`src/rtl/meas_pkg.sv`:
```
// Shared types and constants for the frequency-meter measurement sequencer.
//   opcode_e  : measurement selection, drives the counter mux through `mode`
//   state_e   : sequencer FSM states
//   HDR_BASE  : packet header base, low two bits carry the mode
//   pkt_len() : bytes per packet for a given result width
// Optional build macro: TX_CHECKSUM_EN appends one XOR checksum byte per packet.
package meas_pkg;

  typedef enum logic [1:0] {
    OP_FREQ   = 2'b00,
    OP_PERIOD = 2'b01,
    OP_DUTY   = 2'b10,
    OP_PHASE  = 2'b11
  } opcode_e;

  typedef enum logic [2:0] {
    ST_IDLE,
    ST_CLEAR,
    ST_GATE,
    ST_WAIT,
    ST_SEND
  } state_e;

  localparam logic [7:0] HDR_BASE = 8'hA0;

`ifdef TX_CHECKSUM_EN
  localparam bit TX_CSUM = 1'b1;
`else
  localparam bit TX_CSUM = 1'b0;
`endif

  // header + result bytes + optional checksum
  function automatic int pkt_len(input int result_w);
    return 1 + result_w / 8 + (TX_CSUM ? 1 : 0);
  endfunction

  localparam int RESULT_W_DEFAULT = 32;
  localparam int PKT_LEN          = pkt_len(RESULT_W_DEFAULT);

endpackage

```
`src/rtl/meas_if.sv`:
```
// Byte stream from the sequencer to the UART transmitter.
//   tx_data  : byte to send
//   tx_valid : byte valid, held with tx_data until accepted
//   tx_ready : UART accepts when tx_valid & tx_ready
// master = byte source (sequencer), slave = UART side.
interface meas_if;
  logic [7:0] tx_data;
  logic       tx_valid;
  logic       tx_ready;

  modport master (output tx_data, output tx_valid, input tx_ready);
  modport slave  (input tx_data, input tx_valid, output tx_ready);
endinterface

```
`src/rtl/meas_pkt_tx.sv`:
```
// Packet source for one measurement: header byte, result bytes MSB first and,
// when TX_CHECKSUM_EN is defined, a trailing XOR of all preceding bytes.
// Ports:
//   clk, rst_n   : clock, async active-low reset
//   load         : start a packet (one cycle), ignored while a packet is in flight
//                  only because the sequencer never pulses it then
//   mode         : measurement mode for the header byte
//   load_data    : result word to serialise
//   last_accept  : final byte is being accepted this cycle (combinational)
//   tx           : valid/ready byte stream, source side
module meas_pkt_tx
  import meas_pkg::*;
#(
  parameter int RESULT_W = 32
) (
  input  logic                clk,
  input  logic                rst_n,
  input  logic                load,
  input  logic [1:0]          mode,
  input  logic [RESULT_W-1:0] load_data,
  output logic                last_accept,
  meas_if.master              tx
);

  localparam int                PKT_BYTES = pkt_len(RESULT_W);
  localparam int                IDX_W     = $clog2(PKT_BYTES);
  localparam logic [IDX_W-1:0]  IDX_LAST  = IDX_W'(PKT_BYTES - 1);

  logic [RESULT_W-1:0] shift_q;
  logic [IDX_W-1:0]    idx_q;
  logic [7:0]          data_q;
  logic                valid_q;
  logic [7:0]          next_byte;
  logic                xfer;

  assign xfer        = valid_q & tx.tx_ready;
  assign last_accept = xfer && (idx_q == IDX_LAST);
  assign tx.tx_data  = data_q;
  assign tx.tx_valid = valid_q;

`ifdef TX_CHECKSUM_EN
  // csum_q holds the XOR of bytes already accepted; the byte on the bus is
  // folded in when the checksum byte itself is produced.
  logic [7:0] csum_q;

  always_ff @(posedge clk or negedge rst_n) begin
    if (!rst_n) begin
      csum_q <= 8'h00;
    end else if (load) begin
      csum_q <= 8'h00;
    end else if (xfer) begin
      csum_q <= csum_q ^ data_q;
    end
  end

  assign next_byte = (idx_q == IDX_W'(PKT_BYTES - 2)) ? (csum_q ^ data_q)
                                                      : shift_q[RESULT_W-1 -: 8];
`else
  assign next_byte = shift_q[RESULT_W-1 -: 8];
`endif

  always_ff @(posedge clk or negedge rst_n) begin
    if (!rst_n) begin
      valid_q <= 1'b0;
      data_q  <= 8'h00;
      shift_q <= '0;
      idx_q   <= '0;
    end else if (load) begin
      valid_q <= 1'b1;
      data_q  <= HDR_BASE | {6'b0, mode};
      shift_q <= load_data;
      idx_q   <= '0;
    end else if (xfer) begin
      if (idx_q == IDX_LAST) begin
        valid_q <= 1'b0;
      end else begin
        idx_q   <= idx_q + IDX_W'(1);
        data_q  <= next_byte;
        shift_q <= shift_q << 8;
      end
    end
  end

endmodule

```
`src/rtl/meas_sequencer.sv`:
```
// Sequences one frequency-meter measurement: latches the opcode, clears and
// gates the counter datapath, waits for its result (or times out) and streams
// the framed packet to the UART. All outputs are registered.
// Ports:
//   clk, rst_n  : clock, async active-low reset
//   opcode      : requested measurement, latched into mode on accepted start
//   start       : request, sampled only in IDLE
//   ready       : high while IDLE
//   mode        : latched opcode, drives the counter mux
//   cnt_clr     : one-cycle clear pulse to the counter
//   gate_en     : counting window, GATE_CYCLES cycles
//   cnt_done    : counter result valid (level, already in clk domain)
//   cnt_result  : counter result, stable while cnt_done
//   tx          : byte stream to the UART (source side)
//   err         : last measurement timed out; cleared on next accepted start
// Optional build macro: TX_CHECKSUM_EN (trailing checksum byte, see meas_pkt_tx).
//
// state    | meaning
// ---------+--------------------------------------------------------------
// ST_IDLE  | ready=1, waiting for start
// ST_CLEAR | cnt_clr pulse for one cycle
// ST_GATE  | gate_en=1 for GATE_CYCLES cycles
// ST_WAIT  | waiting for cnt_done, abort after TIMEOUT_CYCLES
// ST_SEND  | streaming the packet, returns to IDLE on last byte accepted
module meas_sequencer
  import meas_pkg::*;
#(
  parameter int GATE_CYCLES    = 50_000_000,
  parameter int TIMEOUT_CYCLES = 100_000_000,
  parameter int RESULT_W       = 32
) (
  input  logic                clk,
  input  logic                rst_n,
  input  logic [1:0]          opcode,
  input  logic                start,
  output logic                ready,
  output logic [1:0]          mode,
  output logic                cnt_clr,
  output logic                gate_en,
  input  logic                cnt_done,
  input  logic [RESULT_W-1:0] cnt_result,
  meas_if.master              tx,
  output logic                err
);

  // One down-counter serves both the gate window and the wait timeout.
  localparam int               TMR_MAX  = (GATE_CYCLES > TIMEOUT_CYCLES) ? GATE_CYCLES
                                                                         : TIMEOUT_CYCLES;
  localparam int               TMR_W    = $clog2(TMR_MAX);
  localparam logic [TMR_W-1:0] GATE_LD  = TMR_W'(GATE_CYCLES - 1);
  localparam logic [TMR_W-1:0] TMO_LD   = TMR_W'(TIMEOUT_CYCLES - 1);

  state_e              state_q, state_nxt;
  logic [TMR_W-1:0]    tmr_q;
  opcode_e             mode_q;
  logic                ready_q, cnt_clr_q, gate_en_q, err_q;
  logic                accept, timeout, pkt_load, pkt_last;
  logic [RESULT_W-1:0] pkt_data;

  always_ff @(posedge clk or negedge rst_n) begin
    if (!rst_n) begin
      state_q <= ST_IDLE;
    end else begin
      state_q <= state_nxt;
    end
  end

  always_comb begin
    state_nxt = state_q;
    accept    = 1'b0;
    timeout   = 1'b0;
    pkt_load  = 1'b0;
    case (state_q)
      ST_IDLE: begin
        if (start) begin
          accept    = 1'b1;
          state_nxt = ST_CLEAR;
        end
      end
      ST_CLEAR: state_nxt = ST_GATE;
      ST_GATE: begin
        if (tmr_q == '0) state_nxt = ST_WAIT;
      end
      ST_WAIT: begin
        // cnt_done takes priority over an expiring timer in the same cycle
        if (cnt_done) begin
          pkt_load  = 1'b1;
          state_nxt = ST_SEND;
        end else if (tmr_q == '0) begin
          timeout   = 1'b1;
          pkt_load  = 1'b1;
          state_nxt = ST_SEND;
        end
      end
      ST_SEND: begin
        if (pkt_last) state_nxt = ST_IDLE;
      end
      default: state_nxt = ST_IDLE;
    endcase
  end

  // Outputs decoded from the next state so they line up with the state register.
  always_ff @(posedge clk or negedge rst_n) begin
    if (!rst_n) begin
      ready_q   <= 1'b1;
      cnt_clr_q <= 1'b0;
      gate_en_q <= 1'b0;
      mode_q    <= OP_FREQ;
      err_q     <= 1'b0;
      tmr_q     <= '0;
    end else begin
      ready_q   <= (state_nxt == ST_IDLE);
      cnt_clr_q <= (state_nxt == ST_CLEAR);
      gate_en_q <= (state_nxt == ST_GATE);
      if (accept) begin
        mode_q <= opcode_e'(opcode);
        err_q  <= 1'b0;
      end else if (timeout) begin
        err_q  <= 1'b1;
      end
      if (state_q == ST_CLEAR) begin
        tmr_q <= GATE_LD;
      end else if (state_q == ST_GATE && tmr_q == '0) begin
        tmr_q <= TMO_LD;
      end else if (tmr_q != '0) begin
        tmr_q <= tmr_q - TMR_W'(1);
      end
    end
  end

  assign pkt_data = timeout ? {RESULT_W{1'b1}} : cnt_result;

  meas_pkt_tx #(
    .RESULT_W (RESULT_W)
  ) u_pkt_tx (
    .clk         (clk),
    .rst_n       (rst_n),
    .load        (pkt_load),
    .mode        (mode_q),
    .load_data   (pkt_data),
    .last_accept (pkt_last),
    .tx          (tx)
  );

  assign ready   = ready_q;
  assign mode    = mode_q;
  assign cnt_clr = cnt_clr_q;
  assign gate_en = gate_en_q;
  assign err     = err_q;

endmodule

```
`src/flat_wrapper.sv`:
```
// flat-port wrapper written by rule: the top's interface ports become plain ports
module meas_sequencer_flat import meas_pkg::*;
#(
  parameter int GATE_CYCLES    = 50_000_000,
  parameter int TIMEOUT_CYCLES = 100_000_000,
  parameter int RESULT_W       = 32
)
  (clk, rst_n, opcode, start, ready, mode, cnt_clr, gate_en, cnt_done, cnt_result, err, tx_tx_data, tx_tx_valid, tx_tx_ready);
  meas_if tx_i ();
  input  logic clk;
  input  logic rst_n;
  input  logic [1:0] opcode;
  input  logic start;
  output logic ready;
  output logic [1:0] mode;
  output logic cnt_clr;
  output logic gate_en;
  input  logic cnt_done;
  input  logic [RESULT_W-1:0] cnt_result;
  output logic err;
  output wire logic [$bits(tx_i.tx_data)-1:0] tx_tx_data;
  output wire logic [$bits(tx_i.tx_valid)-1:0] tx_tx_valid;
  input wire logic [$bits(tx_i.tx_ready)-1:0] tx_tx_ready;
  assign tx_tx_data = tx_i.tx_data;
  assign tx_tx_valid = tx_i.tx_valid;
  assign tx_i.tx_ready = tx_tx_ready;
  meas_sequencer #(.GATE_CYCLES(GATE_CYCLES), .TIMEOUT_CYCLES(TIMEOUT_CYCLES), .RESULT_W(RESULT_W)) u_core (.clk(clk), .rst_n(rst_n), .opcode(opcode), .start(start), .ready(ready), .mode(mode), .cnt_clr(cnt_clr), .gate_en(gate_en), .cnt_done(cnt_done), .cnt_result(cnt_result), .tx(tx_i), .err(err));
endmodule
```
`config.mk`:
```
export PLATFORM = asap7
export DESIGN_NAME = meas_sequencer_flat
export DESIGN_NICKNAME = d
export VERILOG_FILES = /design/src/rtl/meas_pkg.sv /design/src/rtl/meas_if.sv /design/src/rtl/meas_pkt_tx.sv /design/src/rtl/meas_sequencer.sv /design/src/flat_wrapper.sv
export SDC_FILE = /design/constraint.sdc
export NUM_CORES = 1
export LEC_CHECK = 0
export BUFFER_PORTS_ARGS = -buffer_cell BUFx2_ASAP7_75t_R
export CORE_AREA = 1 1 13.8 14
export CORNER = BC
export CTS_BUF_LIST = BUFx16f_ASAP7_75t_R
export DETAILED_ROUTE_END_ITERATION = 7
export DIE_AREA = 0 0 14.8 15
export GPL_TIMING_DRIVEN = 0
export PLACE_DENSITY_LB_ADDON = 0.1
export SLEW_MARGIN = 20
export SYNTH_ARGS = -nofsm -noshare
export SYNTH_HDL_FRONTEND = slang
export SYNTH_SLANG_ARGS = --single-unit
```
`constraint.sdc`:
```
# times in ps, capacitances in fF
create_clock -name clk -period 210 [get_ports clk]
set_input_delay 31.5 -clock clk [delete_from_list [all_inputs] [get_ports clk]]
set_output_delay 31.5 -clock clk [all_outputs]
set_load 2 [all_outputs]
```
==> flow_summary.json, run 1 <==
{
  "p_leak_nw": 46.4,
  "vias": 4839,
  "cts_root_buf": "BUFx16f",
  "cp.depth": 6,
  "coreArea_um2": 162,
  "cap_violations": 0,
  "worstRegToRegCells": 6,
  "maxSlewViolCount": 0,
  "n_fill_cell": 860,
  "crit_required_ps": 233,
  "fp.dieW_um": 14.8,
  "wl_um": 1430,
  "grt-ovfl-total": 0,
  "grt_max_degree": 33,
  "drtPass1Iterations": 4,
  "relSlewSlack_pct": 71.6,
  "area_growth_pct": 29.0,
  "start_util_pct": 39.8,
  "worst_path_most_repeated_cell": "AND4x2",
  "crit_buf_inv": 1,
  "remaining_drc_errors": 0,
  "worst_pin_slew_ps": 90.8,
  "crit_path_start_kind": "flip-flop",
  "grt_first_pass_wirelength_um": 2210,
  "hold_violations": 0,
  "syn_area_per_cell_um2": 0.149,
  "clockBufferDepth": 2,
  "vdd_drop_max_v": 0.00847,
  "reg2reg_slack_ps": -4,
  "reg2reg_to": "u_core.tmr_q[14]$_DFFE_PN0P_",
  "syn-instance-count": 432,
  "yosys_warnings": 1,
  "synth_cell_types": 37,
  "route.m3.wl_um": 741,
  "grt_use_total_pct": 7.94,
  "fin_worst_skew_ps": 2.93,
  "mostFrequentLayoutCells": "DFFASRHQNx1, TIEHIx1, BUFx2",
  "worst_slack_ps": -4.40,
  "wl_m4_um": 92,
  "crit_chain": "AND5x2, AND4x2, AND4x2, BUFx6f, OR5x1, OA21x2",
  "fmax_mhz": 4660,
  "clk_latency_ps": 38,
  "grt_setup_unrepaired": "yes",
  "dp_slack_ps": -17.8,
  "drt-m2-wl_um": 542,
  "die-area_um2": 222,
  "grt_pass1_vias": 4472,
  "drt_iter0_drc": 127,
  "worstPathArrival_ps": 238,
  "rr_startpoint": "u_core.tmr_q[20]$_DFFE_PN0P_",
  "io_pins": 54,
  "antennaDiodeCount": 0,
  "wl_per_cell_um": 2.00,
  "synth-seq-area-share_pct": 47.2,
  "cpPeakStageDelay_ps": 54,
  "status": "complete, but fails checks",
  "path_delay_family": "simple AND/OR/NAND/NOR gates",
  "fin_crit_sh_pct": 102,
  "cts_tree": "done",
  "die_h_um": 15,
  "p_total_mw": 2.79,
  "syn_area_um2": 64.3,
  "hpwl_um": 1020,
  "path_clk_slew_ps": 9,
  "setup.worst_path.class": "reg2reg",
  "port_buffers": 53,
  "critPathSlowestCell": "DFFASRHQNx1",
  "h-tree-depth": 3,
  "synth_seq_cells": 80,
  "drive_gt1_share_pct": 39.9,
  "endpoint_kind": "flip-flop",
  "hold_path_class": "in2async",
  "ant_nets": 0,
  "gp_congestion": 0.557,
  "highest_layer": "M5",
  "routed_via_density": 6.74,
  "failed_checks": "negative setup slack",
  "numCtsBuffers": 9,
  "row_count": 47,
  "nets": 658,
  "clock_sinks": 80,
  "crit_fanout": 5,
  "power.density_nw_per_um2": 33700,
  "period_needed_ps": 214,
  "setup_viol": 24
}
[through the flow]
step | std cells | TNS [ps] | utilization (%) | area (um^2) | hold slack [ps]
floorplan | 511 | -32.2 | - | 68.0 | 5.71
global placement | 658 | -553 | 46.2 | 74.6 | 37.7
detailed placement | 660 | -611 | 46.5 | 75.3 | 38.2
CTS | 698 | -270 | 50.1 | 80.9 | 3.29
global route | 718 | -166 | 51.3 | 82.9 | 6.53
finish | 718 | -36.5 | 51.3 | 82.9 | 5.76
[cell usage after synthesis (all sizes together)]
master,count,area [um^2]
AND5,6,1.05
AO211,2,0.467
OA21,38,3.88
OAI22,6,0.875
AO32,7,0.816
DFFASRHQN,80,30.3
AND3,20,1.76
XNOR2,9,1.44
NAND2,27,2.48
OR5,5,0.583
OR3,39,3.41
AO21,17,1.50
AO221,2,0.321
OA211,7,0.816
AOI21,21,2.45
NOR3,1,0.160
NOR2,11,0.962
INV,40,1.75
AND4,11,1.20
AOI211,1,0.175
AND2,36,3.21
OAI21,10,1.17
TIEHI,1,0.0437
NAND3,2,0.321
OR4,1,0.102
AOI22,1,0.146
AO22,3,0.394
BUF,27,2.27
OA31,1,0.219
[flip-flops by register name, summed over array words and instances (netlist names)]
signal and flops:
u_core.u_pkt_tx.tx.tx_data 8, u_core.err 1, u_core.u_pkt_tx.tx.tx_valid 1, u_core.tmr_q 27
u_core.u_pkt_tx.idx_q 3, u_core.state_q 3, u_core.mode 2, u_core.gate_en 1
u_core.cnt_clr 1, u_core.u_pkt_tx.shift_q 32, u_core.ready 1
[cell type report]
class	instances	area, um^2	share of cell area, %
clock buffer	9	2.89	3.48
inverter	40	1.75	2.11
tap	94	2.74	3.31
timing repair buffer	98	8.59	10.4
buffer	26	2.51	3.02
sequential	80	30.3	36.6
clock inverter	7	0.481	0.580
multi-input combinational	284	30.2	36.4
tie	80	3.50	4.22
[logic make-up after synthesis]
logic type,count (synthesis),synth area share (%)
XOR/XNOR,9,2.24
other,1,0.0680
AND/OR/NAND/NOR,159,23.7
flip-flops,80,47.2
AO/OA/AOI/OAI,116,20.6
buffers and inverters,67,6.26
[layer usage]
metal	vias up	track usage [%]
M2	2766	17.1
M4	47	1.65
M7	-	0
M1	1799	-
M5	0	3.24
M6	0	0
M3	227	16.7
[worst reg2reg max path, delay by kind of cell, from the launching register on]
kind | cells | stage delay (ps)
and+or+nand+nor | 4 | 114
buffers and inverters | 1 | 16
AOI/OAI and AO/OA | 1 | 17
DFF | 1 | 54
[where the power goes]
| part | leakage (nW) | total [mW] | internal (mW) | switching [mW] |
|---|---|---|---|---|
| Sequential | 9.35 | 0.986 | 0.836 | 0.151 |
| Clock | 3.25 | 0.659 | 0.402 | 0.257 |
| Combinational | 33.8 | 1.15 | 0.600 | 0.548 |
[how the worst max path moves through the flow]
| stage | slack (ps) | to | from |
|---|---|---|---|
| floorplan | -3 | u_core.tmr_q[14]$_DFFE_PN0P_ | u_core.tmr_q[20]$_DFFE_PN0P_ |
| global placement | -17 | u_core.u_pkt_tx.shift_q[1]$_DFFE_PN0P_ | u_core.tmr_q[20]$_DFFE_PN0P_ |
| detailed placement | -18 | u_core.u_pkt_tx.shift_q[26]$_DFFE_PN0P_ | u_core.tmr_q[20]$_DFFE_PN0P_ |
| CTS | -11 | u_core.u_pkt_tx.shift_q[22]$_DFFE_PN0P_ | u_core.tmr_q[20]$_DFFE_PN0P_ |
| global route | -8 | u_core.tmr_q[24]$_DFFE_PN0P_ | u_core.tmr_q[20]$_DFFE_PN0P_ |
| finish | -4 | u_core.tmr_q[14]$_DFFE_PN0P_ | u_core.tmr_q[20]$_DFFE_PN0P_ |
[what timing repair did]
| action | CTS | global route |
|---|---|---|
| pin swaps | 19 | 11 |
| gates resized for setup | 11 | 6 |
| cloned | 2 | 1 |
| setup endpoints to repair | 70 | 54 |
| hold buffers | 0 | 0 |
| setup buffers | 20 | 20 |
No activity file was read; power rests on OpenSTA's default activity.
==> inputs of run 2 (changes only) <==
--- a/config.mk
+++ b/config.mk
@@ -6,6 +6,7 @@
 export NUM_CORES = 1
 export LEC_CHECK = 0
 export BUFFER_PORTS_ARGS = -buffer_cell BUFx2_ASAP7_75t_R
+export CAP_MARGIN = 20
 export CORE_AREA = 1 1 13.8 14
 export CORNER = BC
 export CTS_BUF_LIST = BUFx16f_ASAP7_75t_R
@@ -13,6 +14,7 @@
 export DIE_AREA = 0 0 14.8 15
 export GPL_TIMING_DRIVEN = 0
 export PLACE_DENSITY_LB_ADDON = 0.1
+export RECOVER_POWER = 50
 export SLEW_MARGIN = 20
 export SYNTH_ARGS = -nofsm -noshare
 export SYNTH_HDL_FRONTEND = slang
==> constraint.sdc (replaced) <==
# times in ps, capacitances in fF
create_clock -name clk -period 260 [get_ports clk]
set_input_delay 39 -clock clk [delete_from_list [all_inputs] [get_ports clk]]
set_output_delay 39 -clock clk [all_outputs]
set_load 2 [all_outputs]
==> flow_summary.json, run 2 (same netlist as run 1, synthesis figures left out) <==
{
  "status": "finished clean",
  "hpwl_um": 999,
  "grt_setup_unrepaired": "no",
  "period_needed_ps": 244,
  "worst_pin_slew_ps": 106,
  "hold_violations": 0,
  "drt_iter0_drc": 107,
  "tns_ps": 0,
  "ant_nets": 0,
  "clockBufferDepth": 2,
  "clock_sinks": 80,
  "area_growth_pct": 21.1,
  "relSlewSlack_pct": 66.7,
  "maxSlewViolCount": 0,
  "crit_required_ps": 283,
  "grt_first_pass_wirelength_um": 2150,
  "fin_worst_skew_ps": 3.05,
  "nets": 616,
  "dp_slack_ps": 23.5,
  "die-area_um2": 222,
  "power.density_nw_per_um2": 28300,
  "dp.cells": 660,
  "cap_violations": 0,
  "grt-ovfl-total": 0,
  "crit_path_start_kind": "flip-flop",
  "worstRegToRegCells": 6,
  "p_total_mw": 2.20,
  "hold_path_class": "in2async",
  "worstPathArrival_ps": 266,
  "vdd_drop_max_v": 0.00590,
  "drive_gt1_share_pct": 34.9,
  "numCtsBuffers": 9,
  "path_delay_family": "simple AND/OR/NAND/NOR gates",
  "reg2reg_slack_ps": 16,
  "io_pins": 54,
  "row_count": 47,
  "gp_congestion": 0.527,
  "crit_fanout": 10,
  "rr_startpoint": "u_core.tmr_q[20]$_DFFE_PN0P_",
  "grt_max_degree": 32,
  "postCtsHoldBufs": 0,
  "critPathSlowestCell": "DFFASRHQNx1",
  "routed_via_density": 6.82,
  "fin_crit_sh_pct": 93.8,
  "vias": 4613,
  "wl_um": 1380,
  "clk_latency_ps": 38,
  "wl_per_cell_um": 2.04,
  "endpoint_kind": "flip-flop",
  "path_clk_slew_ps": 10,
  "p_leak_nw": 39.9,
  "regMostFlops": "u_core.u_pkt_tx.shift_q",
  "cts_tree": "done",
  "remaining_drc_errors": 0,
  "setup_viol": 0,
  "die_h_um": 15,
  "h-tree-depth": 3,
  "start_util_pct": 39.8,
  "crit_buf_inv": 1,
  "mostFrequentLayoutCells": "DFFASRHQNx1, TIEHIx1, BUFx2",
  "port_buffers": 53,
  "grt_pass1_vias": 4173,
  "post-cts-setup-buffers": 0,
  "reg2reg_to": "u_core.u_pkt_tx.shift_q[27]$_DFFE_PN0P_",
  "coreArea_um2": 162,
  "antennaDiodeCount": 0,
  "cts_root_buf": "BUFx16f",
  "worst_slack_ps": 16.1,
  "setup.worst_path.class": "reg2reg",
  "post_cts_resized": 0,
  "drtPass1Iterations": 4,
  "finalNonFillerCells": 676,
  "largest_register_ffs": 32,
  "grt_use_total_pct": 7.79,
  "cpPeakStageDelay_ps": 57,
  "fp.dieW_um": 14.8,
  "fmax_mhz": 4100,
  "crit_chain": "AND5x2, AND4x2, AO21x2, AND2x4, BUFx3, OA21x2"
}
==> run 2: metal layers <==
layer | wire [um] | vias up | global-route usage, %
M1 | - | 1715 | -
M2 | 531 | 2638 | 17.4
M3 | 701 | 215 | 16.0
M4 | 92 | 45 | 1.70
M5 | 56 | 0 | 2.97
M6 | 0 | 0 | 0
M7 | 0 | - | 0
==> run 2: worst max-delay path by stage <==
stage / end / cells after the start / slack, ps / from
after floorplan: u_core.tmr_q[20]$_DFFE_PN0P_ / 6 / 41 / u_core.tmr_q[20]$_DFFE_PN0P_
after global placement: u_core.u_pkt_tx.shift_q[26]$_DFFE_PN0P_ / 6 / 23 / u_core.tmr_q[20]$_DFFE_PN0P_
after detailed placement: u_core.u_pkt_tx.shift_q[26]$_DFFE_PN0P_ / 6 / 23 / u_core.tmr_q[20]$_DFFE_PN0P_
after CTS: u_core.u_pkt_tx.shift_q[27]$_DFFE_PN0P_ / 6 / 17 / u_core.tmr_q[20]$_DFFE_PN0P_
after global routing: u_core.u_pkt_tx.shift_q[27]$_DFFE_PN0P_ / 6 / 11 / u_core.tmr_q[20]$_DFFE_PN0P_
final: u_core.u_pkt_tx.shift_q[27]$_DFFE_PN0P_ / 6 / 16 / u_core.tmr_q[20]$_DFFE_PN0P_
==> run 2: through the flow <==
step           utilization (%)  instance area [um^2]  hold WS [ps]
5_1_grt                   48.2                  77.9          10.0
3_5_place_dp              46.4                  75.0          38.0
4_1_cts                   48.5                  78.4          13.9
3_3_place_gp              46.0                  74.4          37.6
6_report                  48.2                  77.9          8.25
2_1_floorplan                -                  67.8          13.2
==> run 2: cell type report <==
class | instances | area (um^2)
Buffer | 27 | 2.27
Clock buffer | 9 | 2.89
Clock inverter | 7 | 0.481
Fill cell | 847 | 83.8
Inverter | 40 | 1.75
Multi-Input combinational cell | 284 | 29.9
Sequential cell | 80 | 30.3
Tap cell | 94 | 2.74
Tie cell | 80 | 3.50
Timing Repair Buffer | 55 | 4.01
==> run 2: power by group <==
group	internal (mW)	total (mW)	switching, mW	leakage, nW
clock	0.325	0.532	0.207	3.25
combinational	0.441	0.862	0.422	27.3
sequential	0.675	0.807	0.132	9.35
==> inputs of run 3 (changes only) <==
--- a/config.mk
+++ b/config.mk
@@ -7,11 +7,11 @@
 export LEC_CHECK = 0
 export BUFFER_PORTS_ARGS = -buffer_cell BUFx2_ASAP7_75t_R
 export CAP_MARGIN = 20
-export CORE_AREA = 1 1 13.8 14
+export CORE_AREA = 0.8 0.8 13.6 13.8
 export CORNER = BC
 export CTS_BUF_LIST = BUFx16f_ASAP7_75t_R
 export DETAILED_ROUTE_END_ITERATION = 7
-export DIE_AREA = 0 0 14.8 15
+export DIE_AREA = 0 0 14.4 14.6
 export GPL_TIMING_DRIVEN = 0
 export PLACE_DENSITY_LB_ADDON = 0.1
 export RECOVER_POWER = 50
==> flow_summary.json, run 3 (same netlist as run 1, synthesis figures left out) <==
{
  "power.density_nw_per_um2": 28100,
  "coreArea_um2": 165,
  "clockBufferDepth": 2,
  "fin_worst_skew_ps": 4.63,
  "route.m3.wl_um": 729,
  "wl_m4_um": 70,
  "hpwl_um": 1020,
  "grt_setup_unrepaired": "no",
  "worst_pin_slew_ps": 121,
  "swShare_pct": 34.2,
  "start_util_pct": 38.9,
  "drt_iter0_drc": 167,
  "regMostFlops": "u_core.u_pkt_tx.shift_q",
  "h-tree-depth": 3,
  "wl_per_cell_um": 2.05,
  "p_int_mw": 1.44,
  "post-cts-setup-buffers": 0,
  "fmax_mhz": 4120,
  "worstPathArrival_ps": 265,
  "routed_via_density": 6.68,
  "hold_violations": 0,
  "io_pins": 54,
  "numCtsBuffers": 9,
  "vias": 4524,
  "crit_fanout": 10,
  "die-area_um2": 210,
  "p_leak_nw": 39.8,
  "endpoint_kind": "flip-flop",
  "post_cts_resized": 0,
  "vdd_drop_max_v": 0.00565,
  "antennaDiodeCount": 0,
  "cts_tree": "done",
  "hold_path_class": "in2async",
  "drt-m2-wl_um": 539,
  "maxSlewViolCount": 0,
  "ant_nets": 0,
  "fin_crit_sh_pct": 93.3,
  "drtPass1Iterations": 3,
  "grt_max_degree": 33,
  "postCtsHoldBufs": 0,
  "p_clk_share_pct": 23.7,
  "period_needed_ps": 243,
  "clock_sinks": 80,
  "drive_gt1_share_pct": 34.8,
  "cap_violations": 0,
  "setup.worst_path.class": "reg2reg",
  "area_growth_pct": 21.0,
  "mostFrequentLayoutCells": "DFFASRHQNx1, TIEHIx1, BUFx2",
  "cts_root_buf": "BUFx16f",
  "remaining_drc_errors": 0,
  "tns_ps": 0,
  "gp_congestion": 0.513,
  "fin_area_um2": 77.8,
  "grt-ovfl-total": 0,
  "largest_register_ffs": 32,
  "crit_path_start_kind": "flip-flop",
  "p_seq_share_pct": 36.9,
  "crit_required_ps": 283,
  "path_clk_slew_ps": 9,
  "port_buffers": 53,
  "p_sw_mw": 0.748,
  "n_fill_cell": 887,
  "p_comb_share_pct": 39.4,
  "place_area_um2": 75.1,
  "fp.dieW_um": 14.4,
  "relSlewSlack_pct": 62.1,
  "nets": 616,
  "grt_use_total_pct": 8.33,
  "die_h_um": 14.6,
  "status": "finished clean",
  "row_count": 48,
  "setup_viol": 0,
  "grt_first_pass_wirelength_um": 2190,
  "clk_latency_ps": 40,
  "wl_um": 1390,
  "grt_pass1_vias": 4398
}
[run 3: worst paths after layout]
path,startpoint,endpoint,slack (ps),cells after the start
min,rst_n,u_core.u_pkt_tx.idx_q[0]$_DFFE_PN0P_,11,1
max reg2reg,u_core.tmr_q[20]$_DFFE_PN0P_,u_core.u_pkt_tx.shift_q[1]$_DFFE_PN0P_,17,6
min in group clk,opcode[1],u_core.mode[1]$_DFFE_PN0P_,26,3
max,u_core.tmr_q[20]$_DFFE_PN0P_,u_core.u_pkt_tx.shift_q[1]$_DFFE_PN0P_,17,6
min reg2reg,u_core.mode[0]$_DFFE_PN0P_,u_core.u_pkt_tx.tx.tx_data[0]$_DFFE_PN0P_,38,1
max in group asynchronous,rst_n,u_core.ready$_DFF_PN1_,138,2
[run 3: layout make-up]
cell class	instances	area, um^2	area share, %
multi-input combinational	284	29.9	38.4
inverter	40	1.75	2.25
tie	80	3.50	4.50
clock inverter	6	0.350	0.450
sequential	80	30.3	39.0
buffer	27	2.27	2.92
tap	96	2.80	3.60
timing repair buffer	55	4.01	5.15
clock buffer	9	2.89	3.71
[run 3: power by group through the flow]
stage,Clock [mW],Sequential [mW],Combinational (mW)
6_report,0.518,0.806,0.862
5_1_grt,0.541,0.819,0.907
4_1_cts,0.523,0.808,0.871
3_5_place_dp,0,0.815,0.867
3_3_place_gp,0,0.814,0.857
2_1_floorplan,0,0.798,0.727
[run 3: routing by layer]
layer	global-route usage (%)	part of all wire [%]	vias to the layer above
M1	-	-	1714
M2	18.3	39	2576
M3	17.7	53	190
M4	1.41	5.0	44
M5	3.19	3.5	0
M6	0	0	0
M7	0	0	-
[run 3: per-stage QoR]
step                hold slack [ps]  total power, mW  util [%]  cells  worst slack, ps
finish                         10.7             2.18      47.1    677             17.4
detailed placement             38.1             1.68      45.4    662             22.7
CTS                            13.2             2.20      47.4    677             19.6
global route                   10.2             2.27      47.1    677             11.1
global placement               37.6             1.67      45.1    660             23.7
floorplan                      13.2             1.53         -    511             40.9
[run 3: worst max-delay path, stage by stage (launching register included)]
cell and delay, ps:
DFFASRHQNx1 56, AND5x2 38, AND4x2 38, AO21x2 28, AND2x4 21, BUFx3 20
OA21x2 20
